<file path="src/rtl/cpu_stage_sequencer_pkg.sv">
// cpu_stage_sequencer_pkg: state, status and Y86 icode encodings shared by the stage sequencer
package cpu_stage_sequencer_pkg;
  typedef enum logic [2:0] {
    SEQ_IDLE, SEQ_FETCH, SEQ_DECODE, SEQ_EXECUTE, SEQ_MEMORY, SEQ_WRITEBACK, SEQ_PCUPD, SEQ_HALT
  } seq_state_e;
  typedef enum logic [1:0] {STAT_AOK, STAT_HLT, STAT_ADR, STAT_INS} stat_e;
  localparam logic [3:0] I_HALT   = 4'h0;
  localparam logic [3:0] I_NOP    = 4'h1;
  localparam logic [3:0] I_RRMOVQ = 4'h2;
  localparam logic [3:0] I_IRMOVQ = 4'h3;
  localparam logic [3:0] I_RMMOVQ = 4'h4;
  localparam logic [3:0] I_MRMOVQ = 4'h5;
  localparam logic [3:0] I_OPQ    = 4'h6;
  localparam logic [3:0] I_JXX    = 4'h7;
  localparam logic [3:0] I_CALL   = 4'h8;
  localparam logic [3:0] I_RET    = 4'h9;
  localparam logic [3:0] I_PUSHQ  = 4'hA;
  localparam logic [3:0] I_POPQ   = 4'hB;
  function automatic logic is_mem_icode(input logic [3:0] icode);
    return icode inside {I_RMMOVQ, I_MRMOVQ, I_CALL, I_RET, I_PUSHQ, I_POPQ};
  endfunction
endpackage

</file>
<file path="src/rtl/cpu_stage_sequencer_mem_timeout_counter.sv">
// mem_timeout_counter: counts unacknowledged request cycles and flags the cycle the limit is reached
module mem_timeout_counter #(
  parameter int MEM_TIMEOUT = 15
) (
  input  logic clk_i,
  input  logic rst_i,
  input  logic clr_i,
  input  logic en_i,
  output logic expired_o
);
  localparam int W = MEM_TIMEOUT > 1 ? $clog2(MEM_TIMEOUT) : 1;
  localparam logic [W-1:0] LAST = W'(MEM_TIMEOUT > 0 ? MEM_TIMEOUT - 1 : 0);
  logic [W-1:0] cnt_q, cnt_d;
  // Expiry is only possible in a counting cycle, so an ack in that cycle always wins
  assign expired_o = (MEM_TIMEOUT != 0) && en_i && (cnt_q == LAST);
  always_comb cnt_d = (clr_i || expired_o) ? '0 : en_i ? cnt_q + 1'b1 : cnt_q;
  always_ff @(posedge clk_i or posedge rst_i)
    if (rst_i) cnt_q <= '0;
    else cnt_q <= cnt_d;
endmodule

</file>
<file path="src/rtl/cpu_stage_sequencer.sv">
// cpu_stage_sequencer: multi-cycle Y86 stage controller with memory handshakes, status and retire count
module cpu_stage_sequencer
  import cpu_stage_sequencer_pkg::*;
#(
  parameter int MEM_TIMEOUT = 15,
  parameter int CNT_W = 32
) (
  input  logic             clk_i,
  input  logic             rst_i,
  input  logic             start_i,
  input  logic [3:0]       icode_i,
  input  logic             instr_valid_i,
  input  logic             imem_error_i,
  input  logic             dmem_error_i,
  input  logic             mem_ack_i,
  output logic             mem_req_o,
  output logic             mem_is_data_o,
  output logic             fetch_en_o,
  output logic             decode_en_o,
  output logic             execute_en_o,
  output logic             memory_en_o,
  output logic             writeback_en_o,
  output logic             pc_en_o,
  output logic [1:0]       stat_o,
  output logic             busy_o,
  output logic [CNT_W-1:0] retired_o
);
  seq_state_e       state_q;
  stat_e            stat_q;
  logic [3:0]       icode_q;
  logic [CNT_W-1:0] retired_q;
  logic mem_req_q, mem_is_data_q, busy_q;
  logic fetch_en_q, decode_en_q, execute_en_q, memory_en_q, writeback_en_q, pc_en_q;
  logic expired;
  mem_timeout_counter #(.MEM_TIMEOUT(MEM_TIMEOUT)) u_timeout (
    .clk_i    (clk_i),
    .rst_i    (rst_i),
    .clr_i    (!mem_req_q || mem_ack_i),
    .en_i     (mem_req_q && !mem_ack_i),
    .expired_o(expired)
  );
  assign mem_req_o      = mem_req_q;
  assign mem_is_data_o  = mem_is_data_q;
  assign fetch_en_o     = fetch_en_q;
  assign decode_en_o    = decode_en_q;
  assign execute_en_o   = execute_en_q;
  assign memory_en_o    = memory_en_q;
  assign writeback_en_o = writeback_en_q;
  assign pc_en_o        = pc_en_q;
  assign stat_o         = stat_q;
  assign busy_o         = busy_q;
  assign retired_o      = retired_q;
  always_ff @(posedge clk_i or posedge rst_i)
    if (rst_i) begin
      state_q        <= SEQ_IDLE;
      stat_q         <= STAT_AOK;
      icode_q        <= I_HALT;
      retired_q      <= '0;
      mem_req_q      <= 1'b0;
      mem_is_data_q  <= 1'b0;
      busy_q         <= 1'b0;
      fetch_en_q     <= 1'b0;
      decode_en_q    <= 1'b0;
      execute_en_q   <= 1'b0;
      memory_en_q    <= 1'b0;
      writeback_en_q <= 1'b0;
      pc_en_q        <= 1'b0;
    end else begin
      fetch_en_q     <= 1'b0;
      decode_en_q    <= 1'b0;
      execute_en_q   <= 1'b0;
      memory_en_q    <= 1'b0;
      writeback_en_q <= 1'b0;
      pc_en_q        <= 1'b0;
      case (state_q)
        SEQ_IDLE:
          if (start_i) begin
            state_q       <= SEQ_FETCH;
            mem_req_q     <= 1'b1;
            mem_is_data_q <= 1'b0;
            busy_q        <= 1'b1;
          end
        SEQ_FETCH:
          if (mem_ack_i) begin
            mem_req_q  <= 1'b0;
            fetch_en_q <= 1'b1;
            state_q    <= (imem_error_i || !instr_valid_i) ? SEQ_HALT : SEQ_DECODE;
            stat_q     <= imem_error_i ? STAT_ADR : !instr_valid_i ? STAT_INS : STAT_AOK;
            busy_q     <= !imem_error_i && instr_valid_i;
          end else if (expired) begin
            mem_req_q <= 1'b0;
            state_q   <= SEQ_HALT;
            stat_q    <= STAT_ADR;
            busy_q    <= 1'b0;
          end
        SEQ_DECODE: begin
          decode_en_q <= 1'b1;
          icode_q     <= icode_i;
          state_q     <= SEQ_EXECUTE;
        end
        SEQ_EXECUTE: begin
          execute_en_q  <= 1'b1;
          state_q       <= is_mem_icode(icode_q) ? SEQ_MEMORY : SEQ_WRITEBACK;
          mem_req_q     <= is_mem_icode(icode_q);
          mem_is_data_q <= is_mem_icode(icode_q);
        end
        SEQ_MEMORY:
          if (mem_ack_i) begin
            mem_req_q     <= 1'b0;
            mem_is_data_q <= 1'b0;
            memory_en_q   <= 1'b1;
            state_q       <= dmem_error_i ? SEQ_HALT : SEQ_WRITEBACK;
            stat_q        <= dmem_error_i ? STAT_ADR : STAT_AOK;
            busy_q        <= !dmem_error_i;
          end else if (expired) begin
            mem_req_q     <= 1'b0;
            mem_is_data_q <= 1'b0;
            state_q       <= SEQ_HALT;
            stat_q        <= STAT_ADR;
            busy_q        <= 1'b0;
          end
        SEQ_WRITEBACK: begin
          writeback_en_q <= 1'b1;
          state_q        <= SEQ_PCUPD;
        end
        SEQ_PCUPD: begin
          retired_q <= retired_q + 1'b1;
          pc_en_q   <= icode_q != I_HALT;
          mem_req_q <= icode_q != I_HALT;
          busy_q    <= icode_q != I_HALT;
          state_q   <= (icode_q == I_HALT) ? SEQ_HALT : SEQ_FETCH;
          stat_q    <= (icode_q == I_HALT) ? STAT_HLT : STAT_AOK;
        end
        SEQ_HALT: ;
      endcase
    end
endmodule
</file>
<file path="config.mk">
export PLATFORM = asap7
export DESIGN_NAME = cpu_stage_sequencer
export DESIGN_NICKNAME = d
export VERILOG_FILES = /design/src/rtl/cpu_stage_sequencer_pkg.sv /design/src/rtl/cpu_stage_sequencer_mem_timeout_counter.sv /design/src/rtl/cpu_stage_sequencer.sv
export SDC_FILE = /design/constraint.sdc
export NUM_CORES = 1
export LEC_CHECK = 0
export ABC_AREA = 0
export BUFFER_PORTS_ARGS = -buffer_cell BUFx4_ASAP7_75t_R
export CAP_MARGIN = 25
export CELL_PAD_IN_SITES_DETAIL_PLACEMENT = 1
export CELL_PAD_IN_SITES_GLOBAL_PLACEMENT = 1
export CORE_MARGIN = 2
export CORE_UTILIZATION = 42
export CORNER = TC
export CTS_BUF_LIST = BUFx8_ASAP7_75t_R
export CTS_CLUSTER_DIAMETER = 5
export DETAILED_ROUTE_END_ITERATION = 8
export PLACE_DENSITY_LB_ADDON = 0.1
export SYNTH_ARGS = -nofsm -noshare
export SYNTH_HDL_FRONTEND = slang
export SYNTH_SLANG_ARGS = --single-unit
</file>
<file path="constraint.sdc">
# times in ps, capacitances in fF
create_clock -name clk_i -period 280 [get_ports clk_i]
set_input_delay 28 -clock clk_i [delete_from_list [all_inputs] [get_ports clk_i]]
set_output_delay 28 -clock clk_i [all_outputs]
set_load 2 [all_outputs]
</file>
**Word level (Yosys, flattened, before mapping)**

Cells that the tools add are included.

- Add/sub/neg operators: 2
- Equality and inequality tests: 16
- Muxes and demuxes: 36
- Reduce and logical (&&, ||, !) cells: 26

Operators with widths:

| operator | count |
|---|---|
| $add A32 B1 Y32 const B | 1 |
| $pmux W3 S7 | 1 |
| $eq A4 B4 Y1 const B | 5 |
| $mux W3 | 6 |
| $mux W1 | 16 |
| $mux W2 | 7 |
| $reduce_bool A4 Y1 | 3 |
| $eq A3 B3 Y1 const B | 3 |
| $eq A4 B3 Y1 const B | 2 |
| $mux W4 | 2 |
| $pmux W1 S4 | 2 |
| $reduce_bool A7 Y1 | 1 |
| $eq A3 B2 Y1 const B | 2 |
| $pmux W2 S3 | 1 |
| $reduce_and A3 Y1 | 2 |
| $reduce_bool A3 Y1 | 2 |
| $reduce_bool A6 Y1 | 1 |
| $logic_not A1 Y1 | 5 |
| $add A4 B1 Y4 const B | 1 |
| $logic_not A4 Y1 | 1 |
| $reduce_and A2 Y1 | 2 |
| $eq A3 B1 Y1 const B | 1 |
| $logic_and A1 B1 Y1 | 3 |
| $logic_not A3 Y1 | 1 |
| other kinds (7) | 9 |

- Flip-flop bits (word level): 54
- Input port bits: 11
- Output and inout port bits: 43
- Word-level logic and storage cells: 94

**Depth between registers and ports, before layout**

Gate-level depths: netlist (run 1).

- Word-level depth: 6
- Depth in mapped cells: 7
- Gate-level depth less buffers: 5

**Hierarchy**

From an unflattened synthesis (run 1), not the netlist that was laid out.

- Cell total of the unflattened synthesis: 296
- Area total of the unflattened synthesis: 42.734 µm²

Modules (own cells, without submodules):

| module | instances | cells an instance | area an instance (µm²) | sequential area each (µm²) |
|---|---|---|---|---|
| cpu_stage_sequencer | 1 | 269 | 39.060 | 18.954 |
| mem_timeout_counter | 1 | 27 | 3.674 | 1.516 |

**Worst setup path before layout (run 1)**

No wires, ideal clock.

- Path type: register to register
- From: reg retired_q[18], in the netlist retired_o[18]
- To: reg retired_q[25], in the netlist retired_o[25]
- Setup time: 26.8 ps
- Data arrival time: 289.2 ps
- Data required time: 253.2 ps
- Setup slack: -35.9 ps
- Cell stages (with the launch flop): 7
- Path buffers: 1
- Clock period less this slack: 315.9 ps
- Cells stage by stage: DFFASRHQNx1 OR4x1 OR5x1 OR5x1 BUFx3 OR4x1 XNOR2x1

- Longest elaborated chain between the ends: 1

RTL lines:

| what | RTL line | RTL |
|---|---|---|
| start, declared | cpu_stage_sequencer.sv:31 | `logic [CNT_W-1:0] retired_q;` |
| start signal, assigned | cpu_stage_sequencer.sv:127 | `retired_q <= retired_q + 1'b1;` |
| $add A32 B1 Y32 | cpu_stage_sequencer.sv:127 |  |

Every way passes these cells.
A chain may end at the register's enable or synchronous reset.

**Worst setup path in the final report (run 1)**

- From: reg retired_q[5], in the netlist retired_o[5]
- To: reg retired_q[27], in the netlist retired_o[27]

Same word-level chain as after synthesis.

==> results.cfg, run 1 <==
[outcome]
violations = setup timing
status = complete, but fails checks

[layout]
n_antenna_cell = 0
fin_nets = 434
fillers = 702
area_growth_pct = 35.8
final_cell_area_um2 = 55.8
layout_commonest_cell = INVx1
drive_above_1_share_pct = 38.0
final_cell_mix = INVx1, DFFASRHQNx1, TIEHIx1

[synthesis]
synthArstFlopShare_pct = 100
yosysTopAreaCell = DFFASRHQNx1
yosys_warnings = 1
ys_ff_latch = 54
synthDistinctLibCells = 29
ys_seq_area_share_pct = 49.8
syn_area_um2 = 41.1
syn_area_per_cell_um2 = 0.150
ys_top_cells_by_area = DFFASRHQNx1, XNOR2x2, INVx1
yosys.area.top_type_share_pct = 49.8
synth_top_flop_cell = DFFASRHQNx1
synthCells = 274

[worst_setup_path]
path_buf_inv = 0
cp.arrival_ps = 329
slowest_stage = DFFASRHQNx1
startpoint = retired_o[5]$_DFFE_PP0P_
r2r_cells = 5
path_cells = OR4x1 -> OR5x1 -> OR5x1 -> OR3x1 -> XNOR2x2
r2r-end = retired_o[27]$_DFFE_PP0P_
crit_family = simple AND/OR/NAND/NOR gates
cp_max_fo = 5
path_class = reg -> reg
rrSetupSlack_ps = -16
crit_required_ps = 313
crit_path_frequent_cell = OR5x1
max_stage_delay_ps = 63
r2r_start = retired_o[5]$_DFFE_PP0P_
end_kind = flop
critPathLaunchType = flop

[placement]
placed_cell_area_um2 = 53.2
gp_congestion = 0.544
hpwl_um = 717
io_buffer_count = 53

[sta]
final_max_slew_viol_count = 0
rsz0062_at_grt = true
max_slew_margin_pct = 62.4
finalSetupViolations = 9
hold_slack_ps = 5.84
worst-slew-pin-transition_ps = 120
finalWorstSetupSlack_ps = -15.5
fin_crit_ps = 296
max_freq_ghz = 3.38
finalSetupTns_ps = -90.8
fin_skew_ps = 3.02
period_share_pct = 106
finalHoldViolations = 0

[routing]
routed_wl_um = 899
viasPerCell = 5.97
drcViolationCount = 0
initialDrtViolationCount = 50
routedWlPerCell_um = 1.81
num_vias = 2963
drtAntennaViolNets = 0
first_pass_iters = 4

[floorplan]
dieArea_um2 = 193
coreArea_um2 = 95.5
die_y_um = 13.9
num_rows = 36
io_pins = 54
die_w_um = 13.9
initial_utilization_pct = 43.0

[global_routing]
grt_overflow = 0
grt_max_degree = 30
grt_pass1_vias = 2950
grt_use_total_pct = 5.70
grt_pass1_wl_mm = 1.47

[min_path]
min_from = icode_i[3]
min_to = icode_q[3]$_DFFE_PP0P_
whs_path_depth = 2
hold_class = in -> reg

[clock_tree]
insertion_delay_ps = 50
cts_tree = built
cts.path.max_buffers = 2
htree_levels = 2
cts_root_buf = BUFx8
cts.sinks = 54
ctsHoldBuffers = 0
cts.reportedPaths.clkPinSlew_ps = 21
cts_made_buffers = 5

[job]
drv_cap = 0

[power]
p_leak_nw = 48.2
max-vdd-ir-drop_uv = 3980
p_total_mw = 0.776
powerDensity_mw_per_mm2 = 13900
==> cells by family (layout without fill, tap and decap cells) <==
family / after synthesis / after routing / synth area share [%]
xor gates and xnor gates: 31 / 31 / 12.2
DFF: 54 / 54 / 49.8
and+or+nand+nor: 90 / 90 / 20.6
buffers and inverters: 65 / 162 / 7.63
other: 1 / 54 / 0.106
AOI/OAI and AO/OA: 33 / 33 / 9.66
==> area by class of cell <==
type,instances,area [um^2],area share (%)
Clock buffer,8,1.40,2.51
Inverter,57,2.54,4.55
Multi-Input combinational cell,154,17.5,31.4
Sequential cell,54,20.5,36.7
Tap cell,72,2.10,3.76
Tie cell,54,2.36,4.24
Timing Repair Buffer,97,9.37,16.8
==> flip-flops by register name (all words and copies together), names as in the netlist, 2 cells and up <==
name	flops
icode_q	4
retired_o	32
stat_o	2
state_q	3
u_timeout.cnt_q	4
==> where the power goes <==
group	internal (mW)	leakage, nW	switching, mW
logic	0.176	38.1	0.170
registers	0.229	8.23	0.0318
clock network	0.0968	1.91	0.0726
==> through the flow <==
stage,utilization [%],cells,worst slack [ps]
after global placement,55.6,476,-22.8
after floorplan,-,327,-34.4
after global routing,58.4,496,-23.6
final,58.4,496,-15.5
after CTS,58.1,494,-15.2
after detailed placement,55.6,476,-27.6
==> Yosys cell counts, types with 2 or more instances <==
| cell type | number |
|---|---|
| XOR2x2 | 2 |
| OAI21x1 | 7 |
| BUFx2 | 6 |
| AND4x1 | 2 |
| NOR3x1 | 2 |
| BUFx3 | 2 |
| AO21x1 | 5 |
| AO221x1 | 3 |
| NAND2x1 | 7 |
| OR2x2 | 5 |
| NOR2x1 | 9 |
| OR5x1 | 3 |
| DFFASRHQNx1 | 54 |
| OR3x1 | 21 |
| AOI21x1 | 2 |
| OA211x2 | 3 |
| AND3x1 | 14 |
| XNOR2x2 | 27 |
| OA21x2 | 8 |
| AO32x1 | 2 |
| OR4x1 | 22 |
| AND2x2 | 5 |
| XNOR2x1 | 2 |
| INVx1 | 56 |
==> worst max-delay path by stage <==
| stage | slack [ps] | cells past startpoint | endpoint |
|---|---|---|---|
| final | -16 | 5 | retired_o[27]$_DFFE_PP0P_ |
| after global routing | -24 | 6 | retired_o[29]$_DFFE_PP0P_ |
| after floorplan | -34 | 6 | retired_o[25]$_DFFE_PP0P_ |
| after detailed placement | -28 | 5 | retired_o[31]$_DFFE_PP0P_ |
| after CTS | -15 | 6 | retired_o[29]$_DFFE_PP0P_ |
| after global placement | -23 | 5 | retired_o[25]$_DFFE_PP0P_ |
==> layer usage <==
| layer | vias to the layer above | wire, um | track usage [%] |
|---|---|---|---|
| M7 | - | 0 | 0 |
| M6 | 0 | 0 | 0 |
| M5 | 0 | 27 | 1.35 |
| M4 | 38 | 52 | 1.95 |
| M3 | 120 | 492 | 13.0 |
| M2 | 1664 | 326 | 11.2 |
| M1 | 1141 | - | - |
==> repair_timing <==
action / CTS / global route
pin swaps: 17 / 12
setup buffers: 11 / 2
resized for setup: 2 / 1
hold endpoints to repair: 0 / 0
endpoints found under the setup margin: 15 / 14
No activity file was read; power rests on OpenSTA's default activity.
==> inputs of run 2 (changes only) <==
--- a/config.mk
+++ b/config.mk
@@ -11,7 +11,7 @@
 export CELL_PAD_IN_SITES_DETAIL_PLACEMENT = 1
 export CELL_PAD_IN_SITES_GLOBAL_PLACEMENT = 1
 export CORE_MARGIN = 2
-export CORE_UTILIZATION = 42
+export CORE_UTILIZATION = 35
 export CORNER = TC
 export CTS_BUF_LIST = BUFx8_ASAP7_75t_R
 export CTS_CLUSTER_DIAMETER = 5
@@ -20,3 +20,4 @@
 export SYNTH_ARGS = -nofsm -noshare
 export SYNTH_HDL_FRONTEND = slang
 export SYNTH_SLANG_ARGS = --single-unit
+export TNS_END_PERCENT = 30
==> results.cfg, run 2 (synthesis results as in run 1) <==
[outcome]
status = complete, but fails checks
violations = setup timing

[sta]
finalHoldViolations = 0
worst-slew-pin-transition_ps = 115
finalWorstSetupSlack_ps = -19.8
max_slew_margin_pct = 64.2
fin_crit_ps = 300
finalSetupViolations = 12
max_freq_ghz = 3.34
fin_skew_ps = 3.79
period_share_pct = 107
rsz0062_at_grt = true
finalSetupTns_ps = -130
final_max_slew_viol_count = 0

[routing]
viasPerCell = 5.93
initialDrtViolationCount = 63
first_pass_iters = 3
routed_wl_um = 920
routedWlPerCell_um = 1.83
drcViolationCount = 0
num_vias = 2982
drtAntennaViolNets = 0

[power]
max-vdd-ir-drop_uv = 4530
p_leak_nw = 47.8
powerDensity_mw_per_mm2 = 13700

[clock_tree]
cts_root_buf = BUFx8
cts_tree = built
ctsHoldBuffers = 0
insertion_delay_ps = 51
htree_levels = 2
cts_made_buffers = 5
cts.sinks = 54
cts.path.max_buffers = 2
cts.reportedPaths.clkPinSlew_ps = 19

[worst_setup_path]
crit_required_ps = 314
r2r_cells = 5
path_class = reg -> reg
crit_path_frequent_cell = OR5x1
critPathLaunchType = flop
cp.arrival_ps = 334
end_kind = flop
path_cells = OR4x1 -> OR5x1 -> OR5x1 -> OR3x1 -> XNOR2x2
slowest_stage = OR5x1
max_stage_delay_ps = 65
cp_max_fo = 6

[floorplan]
die_y_um = 14.8
initial_utilization_pct = 36.3
dieArea_um2 = 220
io_pins = 54
coreArea_um2 = 113
num_rows = 39
die_w_um = 14.8

[placement]
io_buffer_count = 53
hpwl_um = 731
dpl_worst_slack_ps = -30.8
gp_congestion = 0.525
dp_cells = 486

[min_path]
hold_class = in -> reg
whs_path_depth = 2

[global_routing]
grt_overflow = 0
grt_pass1_wl_mm = 1.50
grt_pass1_vias = 2984
grt_max_degree = 31
grt_use_total_pct = 5.07

[layout]
n_antenna_cell = 0
largest_reg_flops = 32
area_growth_pct = 35.7
layout_commonest_cell = INVx1
final_cell_mix = INVx1, DFFASRHQNx1, TIEHIx1
drive_above_1_share_pct = 38.1
stdcell_count = 503
fin_nets = 435

[job]
drv_cap = 0
run 2: path summary, 6_finish.rpt:
kind / slack, ps / to / start
worst max-delay path: -20 / retired_o[27]$_DFFE_PP0P_ / retired_o[8]$_DFFE_PP0P_
worst min-delay path: 7 / icode_q[3]$_DFFE_PP0P_ / icode_i[3]
worst max register to register: -20 / retired_o[27]$_DFFE_PP0P_ / retired_o[8]$_DFFE_PP0P_
worst min register to register: 56 / mem_is_data_o$_DFFE_PP0P_ / mem_is_data_o$_DFFE_PP0P_
max in group asynchronous: 188 / retired_o[5]$_DFFE_PP0P_ / rst_i
min in group asynchronous: 8 / retired_o[31]$_DFFE_PP0P_ / rst_i
run 2: routing by layer:
metal  global-route usage [%]  wire length (um)
M6                          0                 0
M3                       11.0               487
M7                          0                 0
M2                       10.3               352
M4                       1.71                50
M5                       1.41                29
run 2: timing repair:
action | in CTS | in global routing
pin swaps | 18 | 9
endpoints found under the setup margin | 16 | 18
setup buffers | 9 | 0
gates resized for setup | 0 | 1
run 2: stage by stage:
stage                     cell area [um^2]  power [mW]  hold WS, ps  utilization (%)
after global placement                53.7       0.615         57.2             47.5
after CTS                             55.7       0.769         5.94             49.2
after detailed placement              53.7       0.617         56.9             47.5
after floorplan                       43.4       0.506         38.7                -
after global routing                  55.7       0.792         4.41             49.3
final                                 55.7       0.761         6.58             49.3
run 2: area by class of cell:
type,instances,area [um^2]
Multi-Input combinational cell,154,17.4
Tie cell,54,2.36
Clock buffer,6,1.05
Timing Repair Buffer,98,9.46
Inverter,57,2.54
Sequential cell,54,20.5
Fill cell,772,57.4
Tap cell,78,2.27
Clock inverter,2,0.146
run 2: report_power, final:
group	total, mW	switching, mW	internal (mW)	leakage [nW]
combinational	0.348	0.170	0.178	37.9
clock	0.152	0.0758	0.0760	1.59
sequential	0.262	0.0326	0.229	8.23
run 2: worst max-delay path, delay by kind of cell, from the launching register on:
| kind | cells | cell delay (ps) |
|---|---|---|
| XOR/XNOR | 1 | 29 |
| flip-flops | 1 | 62 |
| AND/OR/NAND/NOR | 4 | 192 |
==> inputs of run 3 (changes only) <==
--- a/config.mk
+++ b/config.mk
@@ -10,6 +10,7 @@
 export CAP_MARGIN = 25
 export CELL_PAD_IN_SITES_DETAIL_PLACEMENT = 1
 export CELL_PAD_IN_SITES_GLOBAL_PLACEMENT = 1
+export CORE_ASPECT_RATIO = 0.6
 export CORE_MARGIN = 2
 export CORE_UTILIZATION = 35
 export CORNER = TC
==> constraint.sdc (replaced) <==
# times in ps, capacitances in fF
create_clock -name clk_i -period 280 [get_ports clk_i]
set_input_delay 28 -clock clk_i [delete_from_list [all_inputs] [get_ports clk_i]]
set_output_delay 28 -clock clk_i [all_outputs]
set_load 1 [all_outputs]
==> results.cfg, run 3 (synthesis results as in run 1) <==
[floorplan]
io_pins = 54
die_w_um = 18.0
num_rows = 30
coreArea_um2 = 113
die_y_um = 12.4
initial_utilization_pct = 36.4
dieArea_um2 = 223

[sta]
finalHoldViolations = 1
max_slew_margin_pct = 71.4
finalWorstSetupSlack_ps = -24.4
worst-slew-pin-transition_ps = 91.4
fin_skew_ps = 3.38
period_share_pct = 109
hold_slack_ps = -1.10
finalSetupViolations = 11
max_freq_ghz = 3.28
rsz0062_at_grt = true
final_max_slew_viol_count = 0
fin_crit_ps = 304

[global_routing]
grt_pass1_vias = 2849
grt_use_total_pct = 5.28
grt_pass1_wl_mm = 1.51
grt_overflow = 0
grt_max_degree = 37

[worst_setup_path]
crit_family = simple AND/OR/NAND/NOR gates
end_kind = flop
path_buf_inv = 0
path_class = reg -> reg
path_cells = OR4x1 -> OR5x1 -> OR5x2 -> OR3x1 -> XNOR2x2
critPathLaunchType = flop
max_stage_delay_ps = 64
rrSetupSlack_ps = -24
cp.arrival_ps = 339
cp_max_fo = 6
slowest_stage = OR5x2
crit_required_ps = 315

[routing]
drcViolationCount = 0
first_pass_iters = 2
num_vias = 2994
routed_wl_um = 945
viasPerCell = 6.24
drtAntennaViolNets = 0
routedWlPerCell_um = 1.97
initialDrtViolationCount = 107

[power]
powerDensity_mw_per_mm2 = 13600
max-vdd-ir-drop_uv = 4230
p_leak_nw = 46.7
p_total_mw = 0.747

[layout]
largest_reg_flops = 32
area_growth_pct = 33.3
final_util_pct = 48.5
fin_nets = 430
layout_commonest_cell = INVx1
n_antenna_cell = 0
final_cell_mix = INVx1, DFFASRHQNx1, TIEHIx1
drive_above_1_share_pct = 37.6
fillers = 759

[clock_tree]
cts_made_buffers = 5
cts.reportedPaths.clkPinSlew_ps = 19
cts.sinks = 54
cts_tree = built
insertion_delay_ps = 50
cts_root_buf = BUFx8
htree_levels = 2
cts.path.max_buffers = 2

[outcome]
status = complete, but fails checks
violations = hold timing, setup timing

[job]
drv_cap = 0

[placement]
hpwl_um = 761
gp_congestion = 0.573
io_buffer_count = 53

[min_path]
hold_class = in -> async
## run 3: cell types whose count changed in the layout (fill, tap and decap cells not counted), sizes merged
cell / previous run / this run
BUF: 104 / 99
## run 3: timing repair
item	in CTS	in global routing
resized for setup	2	1
setup buffers	2	1
setup endpoints to repair	14	16
hold buffers	0	0
pin swaps	15	8
## run 3: worst paths after layout
check,from,endpoint,cells past startpoint
min reg2reg,mem_is_data_o$_DFFE_PP0P_,mem_is_data_o$_DFFE_PP0P_,1
max,retired_o[8]$_DFFE_PP0P_,retired_o[27]$_DFFE_PP0P_,5
max reg2reg,retired_o[8]$_DFFE_PP0P_,retired_o[27]$_DFFE_PP0P_,5
max in group asynchronous,rst_i,retired_o[15]$_DFFE_PP0P_,3
min in group clk_i,icode_i[3],icode_q[3]$_DFFE_PP0P_,2
min,rst_i,decode_en_o$_DFF_PP0_,2
## run 3: where the power goes
part           internal (mW)  switching [mW]
logic                  0.178           0.160
registers              0.229          0.0315
clock network         0.0747          0.0734
total                  0.482           0.265
## run 3: worst reg2reg max path: cells and delay by family, from the launching register on
kind,cells,stage delay [ps]
xor gates and xnor gates,1,29
and+or+nand+nor,4,198
DFF,1,63
## run 3: final cells by class
class | instances | area, um^2 | area share, %
Tap cell | 60 | 1.75 | 3.19
Clock buffer | 6 | 1.05 | 1.92
Multi-Input combinational cell | 154 | 17.5 | 31.9
Sequential cell | 54 | 20.5 | 37.4
Tie cell | 54 | 2.36 | 4.31
Clock inverter | 2 | 0.102 | 0.186
Inverter | 57 | 2.54 | 4.63
Timing Repair Buffer | 93 | 9.03 | 16.5
## run 3: metrics by stage
step                      worst slack (ps)  instances  setup TNS, ps  area, um^2  hold slack, ps
after global placement               -31.8        469           -202        53.3            57.0
after global routing                 -30.5        480           -253        54.8           0.534
final                                -24.4        480           -171        54.8           -1.10
after CTS                            -24.2        479           -155        54.7           0.235
after floorplan                      -32.9        327           -142        43.4            38.7
after detailed placement             -37.0        469           -254        53.3            56.8
## run 3: metal layers
metal	routed length, um	track usage [%]	vias to the layer above
M1	-	-	1132
M2	457	13.9	1684
M3	375	8.50	147
M4	90	2.50	31
M5	22	1.09	0
M6	0	0	0
M7	0	0	-
